`config.mk`:
```
export PLATFORM = ihp-sg13g2
export DESIGN_NAME = seq_add_sub
export DESIGN_NICKNAME = d
export VERILOG_FILES = /design/src/rtl/seq_add_sub.sv
export SDC_FILE = /design/constraint.sdc
export NUM_CORES = 1
export LEC_CHECK = 0
export BUFFER_PORTS_ARGS = -buffer_cell sg13g2_buf_2
export CORE_AREA = 18 18 121 124
export DETAILED_ROUTE_END_ITERATION = 7
export DIE_AREA = 0 0 139 142
export HOLD_SLACK_MARGIN = 0.05
export MAX_ROUTING_LAYER = Metal4
export PLACE_DENSITY = 0.8
export SYNTH_ARGS = -nofsm -noshare
export SYNTH_HDL_FRONTEND = slang
export SYNTH_SLANG_ARGS = --single-unit
export TNS_END_PERCENT = 100
```
`constraint.sdc`:
```
create_clock -name clk -period 1.6 [get_ports clk]
set_clock_uncertainty 0.1 [all_clocks]
set_input_delay 0.08 -clock clk [delete_from_list [all_inputs] [get_ports clk]]
set_output_delay 0.08 -clock clk [all_outputs]
set_load 0.01 [all_outputs]
```
`src/rtl/seq_add_sub.sv`:
```
// Chunk-serial two's-complement adder/subtractor with valid/ready handshakes.
// Optional signed saturation of the result: define SEQ_ADD_SUB_SAT_EN.
module seq_add_sub #(
  parameter int WIDTH = 16,
  parameter int CHUNK = 4
) (
  input  logic             clk,
  input  logic             rst_n,
  input  logic             in_valid,
  output logic             in_ready,
  input  logic [WIDTH-1:0] in1,
  input  logic [WIDTH-1:0] in2,
  input  logic             sub,
  output logic             out_valid,
  input  logic             out_ready,
  output logic [WIDTH-1:0] out,
  output logic             cout,
  output logic             ovf
);

  localparam int N     = WIDTH / CHUNK;
  localparam int IDX_W = (N > 1) ? $clog2(N) : 1;

  typedef enum logic [1:0] {IDLE, CALC, DONE} state_t;

  state_t             state_q, state_d;
  logic [WIDTH-1:0]   a_q, b_q, res_q, res_d, out_q, out_d;
  logic               carry_q, cout_q, ovf_q, ovf_d;
  logic [IDX_W-1:0]   idx_q;
  logic [CHUNK:0]     chunk_sum;
  logic               accept, last_chunk;

  assign in_ready   = (state_q == IDLE);
  assign out_valid  = (state_q == DONE);
  assign accept     = in_valid & in_ready;
  assign last_chunk = (idx_q == IDX_W'(N - 1));
  assign out        = out_q;
  assign cout       = cout_q;
  assign ovf        = ovf_q;

  // One CHUNK-wide slice of the ripple per cycle; the top bit is the carry into the next slice.
  assign chunk_sum = {1'b0, a_q[idx_q*CHUNK +: CHUNK]}
                   + {1'b0, b_q[idx_q*CHUNK +: CHUNK]}
                   + {{CHUNK{1'b0}}, carry_q};

  // NOTE: every signal driven here gets a default first so no latch is inferred.
  always_comb begin
    res_d = res_q;
    res_d[idx_q*CHUNK +: CHUNK] = chunk_sum[CHUNK-1:0];
    ovf_d = (a_q[WIDTH-1] == b_q[WIDTH-1]) && (res_d[WIDTH-1] != a_q[WIDTH-1]);
`ifdef SEQ_ADD_SUB_SAT_EN
    if (ovf_d) begin
      out_d = a_q[WIDTH-1] ? {1'b1, {(WIDTH-1){1'b0}}} : {1'b0, {(WIDTH-1){1'b1}}};
    end else begin
      out_d = res_d;
    end
`else
    out_d = res_d;
`endif
  end

  always_comb begin
    state_d = state_q;
    unique case (state_q)
      IDLE:    if (accept)     state_d = CALC;
      CALC:    if (last_chunk) state_d = DONE;
      DONE:    if (out_ready)  state_d = IDLE;
      default:                 state_d = IDLE;
    endcase
  end

  // NOTE: sequential state uses non-blocking assignments so all registers sample pre-edge values.
  always_ff @(posedge clk or negedge rst_n) begin
    if (!rst_n) state_q <= IDLE;
    else        state_q <= state_d;
  end

  // NOTE: operand registers are reset too; it keeps the datapath deterministic after an abort.
  always_ff @(posedge clk or negedge rst_n) begin
    if (!rst_n) begin
      a_q     <= '0;
      b_q     <= '0;
      res_q   <= '0;
      carry_q <= 1'b0;
      idx_q   <= '0;
      out_q   <= '0;
      cout_q  <= 1'b0;
      ovf_q   <= 1'b0;
    end else if (accept) begin
      a_q     <= in1;
      b_q     <= in2 ^ {WIDTH{sub}};
      carry_q <= sub;
      idx_q   <= '0;
    end else if (state_q == CALC) begin
      res_q   <= res_d;
      carry_q <= chunk_sum[CHUNK];
      idx_q   <= last_chunk ? '0 : idx_q + IDX_W'(1);
      // Visible outputs only move on the edge that enters DONE.
      if (last_chunk) begin
        out_q  <= out_d;
        cout_q <= chunk_sum[CHUNK];
        ovf_q  <= ovf_d;
      end
    end
  end

endmodule

```
==> results of run 1 <==
-- metal layers --
layer,GRT usage,vias to the layer above,wire (microns)
Metal1,-,1218,-
Metal2,0.201,1014,5640
Metal3,0.111,54,4260
Metal4,0.00194,0,299
Metal5,-,-,0
-- power by group --
part	switching (mW)	internal [mW]
logic	1.29	1.44
clock network	0.469	0.777
registers	0.307	3.43
total	2.06	5.65
-- flip-flops by register name (all words and copies together), names as in the netlist --
| register | count |
|---|---|
| ovf | 1 |
| res_q | 12 |
| cout | 1 |
| b_q | 16 |
| state_q | 2 |
| out | 16 |
| a_q | 16 |
| idx_q | 2 |
| carry_q | 1 |
-- how the worst min path moves through the flow --
stage / start / end / slack (ns) / cells after the start
after floorplan: rst_n / a_q[0] / 0.08 / 0
after global placement: in1[2] / a_q[2] / 0.17 / 2
after detailed placement: in1[0] / a_q[0] / 0.17 / 2
after CTS: sub / b_q[14] / 0.08 / 4
after global routing: sub / b_q[9] / 0.09 / 4
final: sub / b_q[14] / 0.10 / 4
-- critical path, delay by kind of cell, from the launching register on --
kind / cells / cell delay [ns]
DFF: 1 / 0.21
buffers and inverters: 1 / 0.11
and+or+nand+nor: 2 / 0.27
muxes: 2 / 0.39
AOI/OAI and AO/OA: 2 / 0.30
-- layout make-up --
class | instances | area (sq um) | share of cell area
clock inverters | 13 | 70.8 | 0.00953
inverters | 5 | 27.2 | 0.00366
clock buffers | 17 | 392 | 0.0528
flip-flops and latches | 67 | 3280 | 0.442
repair buffers | 132 | 1440 | 0.194
multi-input cells | 165 | 2220 | 0.299
-- kinds of logic (layout without fill, tap and decap cells) --
logic type | after synthesis | count (layout) | share of synthesized area
and+or+nand+nor | 62 | 62 | 0.0893
xor gates and xnor gates | 24 | 24 | 0.0610
DFF | 67 | 67 | 0.575
muxes | 51 | 51 | 0.190
AOI/OAI and AO/OA | 28 | 28 | 0.0473
buffers and inverters | 19 | 167 | 0.0375
-- layout by cell type, fill, tap and decap left out, types with 3 or more instances in the layout --
cell,count
nand3_1,8
dlygate4sd3_1,37
buf_8,18
inv_1,18
dfrbpq_1,67
buf_2,57
mux2_1,43
o21ai_1,21
nor3_1,3
nor2_1,10
buf_1,35
xnor2_1,22
mux4_1,8
nand2_1,29
-- timing repair --
| item | CTS | global route |
|---|---|---|
| endpoints found under the hold margin | 45 | 0 |
| hold buffers | 37 | 0 |
| setup endpoints to repair | 0 | 6 |
| setup buffers | 0 | 4 |
| gates resized for setup | 0 | 2 |
==> results.py, run 1 <==
metrics = {
    "run_status": {
        "status": "complete, but fails checks",
        "violations": "max-fanout violations",
    },
    "timing": {
        "clock.fmax_mhz": 663,
        "finalSetupTns_ns": 0,
        "min_period_over_period": 0.943,
        "worst_pin_slew_ns": 0.365,
        "drv_fanout": 1,
        "timing.final.ws_setup_ns": 0.0914,
        "relSlewSlack": 0.855,
        "slew_viol_final": 0,
        "fin_crit_ns": 1.51,
        "finalSetupViolCount": 0,
        "timing.hold.ws_ns": 0.102,
        "hold_viol_final": 0,
    },
    "layout": {
        "postLayoutCoreUtil": 0.708,
        "final_nets": 425,
        "final_cells": 399,
        "fillers": 448,
        "final_area_sq_um": 7430,
        "diodes": 0,
        "drive_gt1_frac": 0.201,
        "synthToLayoutAreaGrowth_pct": 30.1,
    },
    "setup_path": {
        "crit_arrival_ns": 1.63,
        "cp-endpoint": "res_q[7]",
        "r2r-start": "idx_q[0]",
        "rr_endpoint": "res_q[7]",
        "rrSetupSlack_ns": 0.09,
        "required_ns": 1.72,
        "crit_fanout": 7,
        "reg2reg_depth": 7,
        "crit_chain": "buf_8, mux4_1, a21oi_1, nor3_2, a221oi_1, nor2b_2, mux2_1",
        "critPathLaunch": "idx_q[0]",
        "critPathCaptureType": "register",
        "path_class": "register to register",
        "cp_slowest_stage_delay_ns": 0.28,
        "critPathSlowestCell": "mux4_1",
        "start_kind": "register",
    },
    "pwr": {
        "peakVddDrop_uv": 9960,
        "p_total_mw": 7.71,
        "leakage_nw": 255,
        "power_density_nw_per_um2": 1040,
    },
    "min_path": {
        "hp-class": "input port to register",
    },
    "die": {
        "design.die.area_sq_um": 19700,
        "start_util": 0.545,
        "rows": 27,
        "io_pins": 57,
        "die_height_microns": 142,
        "n_tap_cell": 0,
        "die_w_microns": 139,
        "core_area_sq_um": 10500,
    },
    "clock_network": {
        "htreeDepth": 4,
        "path_clk_slew_ns": 0.03,
        "cts_tree": "done",
        "clock_latency_ns": 0.34,
        "numCtsBuffers": 17,
        "cts_sinks": 67,
        "clock-root-buffer": "buf_4",
        "clockBufferDepth": 2,
    },
    "synthesis": {
        "yosysWarnings": 1,
        "ys_seq_elements": 67,
        "synth_commonest_cells": "67 x dfrbpq_1, 43 x mux2_1, 29 x nand2_1, 22 x xnor2_1, 21 x o21ai_1",
        "syn_area_sq_um": 5710,
        "synth_most_common_cell": "dfrbpq_1",
        "synthDistinctLibCells": 28,
        "ys_seq_area_frac": 0.575,
        "synth_top_area_frac": 0.575,
        "synth_nets": 288,
        "synth.area.top_cells": "dfrbpq_1 57%, mux2_1 14%, xnor2_1 5.6%",
        "syn_avg_cell_area_sq_um": 22.7,
        "synth_flop_cell": "dfrbpq_1",
        "syn-instance-count": 251,
        "synth_top_area_cell": "dfrbpq_1",
    },
    "placed_design": {
        "dpl_cell_area_sq_um": 6330,
        "io_buffers": 56,
        "gp_congestion": 0.634,
        "hpwl_mm": 7.41,
        "place_ws_ns": 0.0471,
        "dp.cells": 328,
    },
    "detailed_routing": {
        "wirelength_mm": 10.2,
        "routed_via_density": 5.73,
        "drt-pass1-iter-count": 4,
        "wl_per_cell_microns": 25.6,
        "drc_errors": 0,
        "antenna_left": 0,
        "num_vias": 2286,
        "dr.first_iter.drc_count": 142,
    },
    "global_routing": {
        "grt_usage": 0.105,
        "grt_max_degree": 17,
        "antenna_found_initial": 0,
        "grt_pass1_wl_mm": 16.1,
        "grt.overflow.total": 0,
        "grt_pass1_vias": 2438,
    },
    "flow_run": {
        "timing.max_cap.violations": 0,
    },
}
Power figures use the tool's default switching activity.
==> run 2: changes to the inputs <==
Clock period 1.6 ns to 1.75 ns, I/O delays scaled along.
==> run 2 against run 1 <==
The run still ends with max-fanout violations unresolved. Worst setup slack improved by 0.054 ns. Global-route usage decreased by 0.40 points. Maximum frequency decreased by 6.0%.
==> results.py, run 2 (synthesized netlist as in run 1, its figures left out) <==
metrics = {
    "run_status": {
        "status": "complete, but fails checks",
        "violations": "max-fanout violations",
    },
    "timing": {
        "rsz0062_at_grt": "no",
        "min_period_over_period": 0.917,
        "slew_viol_final": 0,
        "drv_fanout": 1,
        "finalSetupTns_ns": 0,
        "finalSetupViolCount": 0,
        "fin_crit_ns": 1.60,
        "timing.hold.ws_ns": 0.0989,
        "relSlewSlack": 0.845,
        "hold_viol_final": 0,
        "worst_pin_slew_ns": 0.389,
        "clock.fmax_mhz": 623,
    },
    "layout": {
        "synthToLayoutAreaGrowth_pct": 27.9,
        "drive_gt1_frac": 0.198,
        "final_nets": 414,
        "fillers": 437,
        "diodes": 0,
        "final_common_cell": "dfrbpq_1",
        "mostFrequentLayoutCells": "67 x dfrbpq_1, 58 x buf_2, 43 x mux2_1",
    },
    "setup_path": {
        "crit_fanout": 8,
        "critPathCaptureType": "register",
        "path_class": "register to register",
        "critPathLaunch": "idx_q[1]",
        "crit_arrival_ns": 1.72,
        "r2r-start": "idx_q[1]",
        "start_kind": "register",
        "required_ns": 1.87,
    },
    "global_routing": {
        "grt_pass1_wl_mm": 15.4,
        "antenna_found_initial": 0,
        "grt_max_degree": 17,
        "grt_pass1_vias": 2355,
        "grt_usage": 0.101,
        "grt.overflow.total": 0,
    },
    "detailed_routing": {
        "dr.first_iter.drc_count": 135,
        "wirelength_mm": 9.55,
        "dr_wl_metal4_microns": 146,
        "antenna_left": 0,
        "metal2_length_mm": 5.19,
        "num_vias": 2199,
        "wl_per_cell_microns": 24.6,
        "drt-pass1-iter-count": 4,
        "drc_errors": 0,
        "routed_via_density": 5.67,
        "wl_metal3_mm": 4.22,
    },
    "clock_network": {
        "cts_tree": "done",
        "htreeDepth": 4,
        "clock-root-buffer": "buf_4",
        "path_clk_slew_ns": 0.03,
        "cts_sinks": 67,
        "numCtsBuffers": 17,
        "clock_latency_ns": 0.33,
        "clockBufferDepth": 2,
    },
    "pwr": {
        "pwr-share-comb": 0.339,
        "peakVddDrop_uv": 15700,
        "power_density_nw_per_um2": 945,
        "cell_internal_pwr_mw": 5.09,
        "leakage_nw": 265,
        "p_seq_frac": 0.497,
        "p_clk_frac": 0.164,
        "p_switching_mw": 1.81,
        "swShare": 0.262,
    },
    "die": {
        "die_height_microns": 142,
        "rows": 27,
        "n_tap_cell": 0,
        "design.die.area_sq_um": 19700,
        "core_area_sq_um": 10500,
        "start_util": 0.545,
        "die_w_microns": 139,
        "io_pins": 57,
    },
    "placed_design": {
        "gp_congestion": 0.644,
        "hpwl_mm": 7.13,
        "io_buffers": 56,
    },
    "flow_run": {
        "timing.max_cap.violations": 0,
    },
    "min_path": {
        "hp-class": "input port to register",
        "hp-start": "sub",
    },
}
[run 2: worst max-delay path, cell delays in order (launching register included)]
cell and delay, ns:
dfrbpq_1 0.32, buf_2 0.19, mux4_1 0.20, nor2_1 0.13
nor2_1 0.06, a221oi_1 0.19, nor2b_2 0.18, mux2_1 0.11
[run 2: layout make-up]
class,instances,area (sq um),share of cell area
clock buffers,17,392,0.0537
multi-input cells,165,2210,0.303
flip-flops and latches,67,3280,0.449
inverters,5,27.2,0.00373
clock inverters,13,70.8,0.00969
repair buffers,121,1320,0.181
[run 2: layer usage]
metal	share of wire	vias to the layer above	GRT usage
Metal3	0.44	24	0.107
Metal2	0.54	978	0.195
Metal4	0.015	0	0
Metal5	0	-	-
Metal1	-	1197	-
[run 2: power groups by stage]
stage          Clock [mW]  Combinational [mW]  Sequential, mW
6_report             1.13                2.34            3.43
5_1_grt              1.22                2.58            3.50
4_1_cts              1.16                2.33            3.43
3_5_place_dp            0                2.26            3.45
3_3_place_gp            0                2.20            3.43
2_1_floorplan           0                1.78            3.37
[run 2: final timing paths]
check                      endpoint  slack [ns]  cells past startpoint
max                         out[15]        0.15                      7
min                          b_q[8]         0.1                      4
max reg2reg                 out[15]        0.15                      7
min reg2reg                  b_q[6]        0.19                      2
max in group asynchronous    out[4]        0.74                      4
min in group asynchronous  idx_q[1]        0.28                      2
[run 2: repair_timing]
| item | CTS | global route |
|---|---|---|
| setup buffers | 0 | 2 |
| resized for setup | 0 | 0 |
| hold endpoints to repair | 40 | 0 |
| hold buffers | 37 | 0 |
| setup endpoints to repair | 0 | 4 |
[run 2: metrics by stage]
step	worst slack, ns	utilization	power [mW]	instances	instance area (sq um)
6_report	0.146	0.697	6.90	388	7300
5_1_grt	0.00947	0.697	7.29	388	7300
4_1_cts	0.0992	0.695	6.92	386	7290
3_5_place_dp	0.113	0.594	5.71	319	6220
3_3_place_gp	0.171	0.594	5.63	319	6220
2_1_floorplan	0.330	-	5.15	251	5710
==> run 3: changes to the inputs <==
Settings changed: SETUP_SLACK_MARGIN set to 0.3.
==> run 3 against run 2 <==
The run still ends with max-fanout violations unresolved. Flip-flop and latch count stayed put. Die area stayed put. Power is 6.7% higher. Maximum frequency is 11% higher. Clock-buffer cell count stayed put. Sequential share of layout area is 1.4 points lower. Clock power hardly changed. Global-route usage is 0.28 points higher. Combinational power is 20% higher. Worst setup slack better by 0.15 ns. First-iteration DRC count is 25% higher. Design area is 3.4% higher. Largest power group unchanged. Highest routed layer unchanged.
==> results.py, run 3 (synthesized netlist as in run 1, its figures left out) <==
metrics = {
    "setup_path": {
        "crit_arrival_ns": 1.57,
        "critPathSlowestCell": "mux4_1",
        "start_kind": "register",
        "crit_fanout": 5,
        "critPathCaptureType": "register",
        "cp_slowest_stage_delay_ns": 0.27,
        "crit_chain": "buf_8, mux4_1, buf_2, buf_1, xor2_1, xnor2_1, buf_2, mux2_1",
        "required_ns": 1.87,
        "critical_path.most_common_cell": "buf_2",
        "cp_num_buf_inv": 4,
        "path_class": "register to register",
        "critPathTopFamily": "buffers and inverters",
    },
    "clock_network": {
        "path_clk_slew_ns": 0.03,
        "cts_sinks": 67,
        "clock-root-buffer": "buf_4",
        "clock_latency_ns": 0.34,
        "numCtsBuffers": 17,
        "cts_tree": "done",
        "htreeDepth": 4,
        "clockBufferDepth": 2,
    },
    "timing": {
        "clock.fmax_mhz": 689,
        "hold_viol_final": 0,
        "fin_crit_ns": 1.45,
        "drv_fanout": 1,
        "rsz0062_at_grt": "yes",
        "slew_viol_final": 0,
        "finalSetupTns_ns": 0,
        "finalSetupViolCount": 0,
        "worst_pin_slew_ns": 0.387,
        "min_period_over_period": 0.829,
        "relSlewSlack": 0.846,
    },
    "layout": {
        "drive_gt1_frac": 0.222,
        "diodes": 0,
        "final_common_cell": "dfrbpq_1",
        "synthToLayoutAreaGrowth_pct": 32.3,
        "postLayoutCoreUtil": 0.720,
        "final_nets": 436,
        "fillers": 413,
        "mostFrequentLayoutCells": "65 x dfrbpq_1, 60 x buf_2, 43 x mux2_1",
    },
    "detailed_routing": {
        "routed_via_density": 5.61,
        "wirelength_mm": 10.1,
        "wl_per_cell_microns": 24.6,
        "antenna_left": 0,
        "num_vias": 2299,
        "drc_errors": 0,
        "drt-pass1-iter-count": 4,
        "dr.first_iter.drc_count": 169,
    },
    "run_status": {
        "violations": "max-fanout violations",
        "status": "complete, but fails checks",
    },
    "die": {
        "n_tap_cell": 0,
        "rows": 27,
        "io_pins": 57,
        "die_w_microns": 139,
        "start_util": 0.545,
        "die_height_microns": 142,
        "core_area_sq_um": 10500,
        "design.die.area_sq_um": 19700,
    },
    "flow_run": {
        "timing.max_cap.violations": 0,
    },
    "global_routing": {
        "grt_pass1_wl_mm": 15.9,
        "grt_pass1_vias": 2438,
        "antenna_found_initial": 0,
        "grt_max_degree": 17,
        "grt.overflow.total": 0,
        "grt_usage": 0.104,
    },
    "min_path": {
        "hp-class": "input port to register",
    },
    "placed_design": {
        "gp_congestion": 0.644,
        "io_buffers": 56,
        "hpwl_mm": 7.13,
    },
    "pwr": {
        "power_density_nw_per_um2": 975,
        "peakVddDrop_uv": 14700,
        "leakage_nw": 255,
    },
}
run 3: layout make-up:
cell class / count / area, sq um / area share
inverters: 5 / 29.0 / 0.00384
multi-input cells: 165 / 2240 / 0.296
clock buffers: 17 / 392 / 0.0519
flip-flops and latches: 67 / 3290 / 0.435
repair buffers: 143 / 1540 / 0.204
clock inverters: 13 / 70.8 / 0.00937
run 3: worst reg2reg max path, stage by stage (launching register included):
cell and delay [ns]:
dfrbpq_2 0.21, buf_8 0.10, mux4_1 0.27, buf_2 0.12
buf_1 0.08, xor2_1 0.11, xnor2_1 0.12, buf_2 0.11
mux2_1 0.12
run 3: power breakdown:
part	switching (mW)	internal (mW)
Clock	0.429	0.711
Combinational	1.28	1.52
Sequential	0.281	3.14
Total	1.99	5.37
run 3: routing by layer:
metal / routed length [microns] / GRT usage / vias up
Metal1: - / - / 1240
Metal2: 5530 / 0.201 / 1020
Metal3: 4320 / 0.108 / 39
Metal4: 252 / 0.00219 / 0
Metal5: 0 / - / -
run 3: timing repair:
action / 4_1_cts / 5_1_grt
setup buffers: 17 / 7
hold buffers: 37 / 0
resized for setup: 8 / 8
setup endpoints to repair: 16 / 16
endpoints found under the hold margin: 40 / 0
pin swaps: 3 / 8
run 3: worst paths after layout:
check | start | to | slack, ns | depth (start not counted)
worst max-delay path | idx_q[0] | res_q[10] | 0.30 | 8
worst min-delay path | sub | b_q[8] | 0.1 | 4
worst max register to register | idx_q[0] | res_q[10] | 0.30 | 8
worst min register to register | b_q[3] | b_q[3] | 0.19 | 2
max in group asynchronous | rst_n | out[4] | 0.74 | 4
min in group asynchronous | rst_n | idx_q[1] | 0.29 | 2
run 3: stage by stage:
| step | hold slack (ns) | setup slack, ns | total power [mW] | instances | area (sq um) |
|---|---|---|---|---|---|
| 2_1_floorplan | 0.0845 | 0.330 | 5.15 | 251 | 5710 |
| 3_3_place_gp | 0.175 | 0.171 | 5.63 | 319 | 6220 |
| 3_5_place_dp | 0.176 | 0.113 | 5.71 | 319 | 6220 |
| 4_1_cts | 0.0882 | 0.302 | 7.17 | 403 | 7460 |
| 5_1_grt | 0.108 | 0.220 | 7.76 | 410 | 7550 |
| 6_report | 0.0985 | 0.299 | 7.36 | 410 | 7550 |
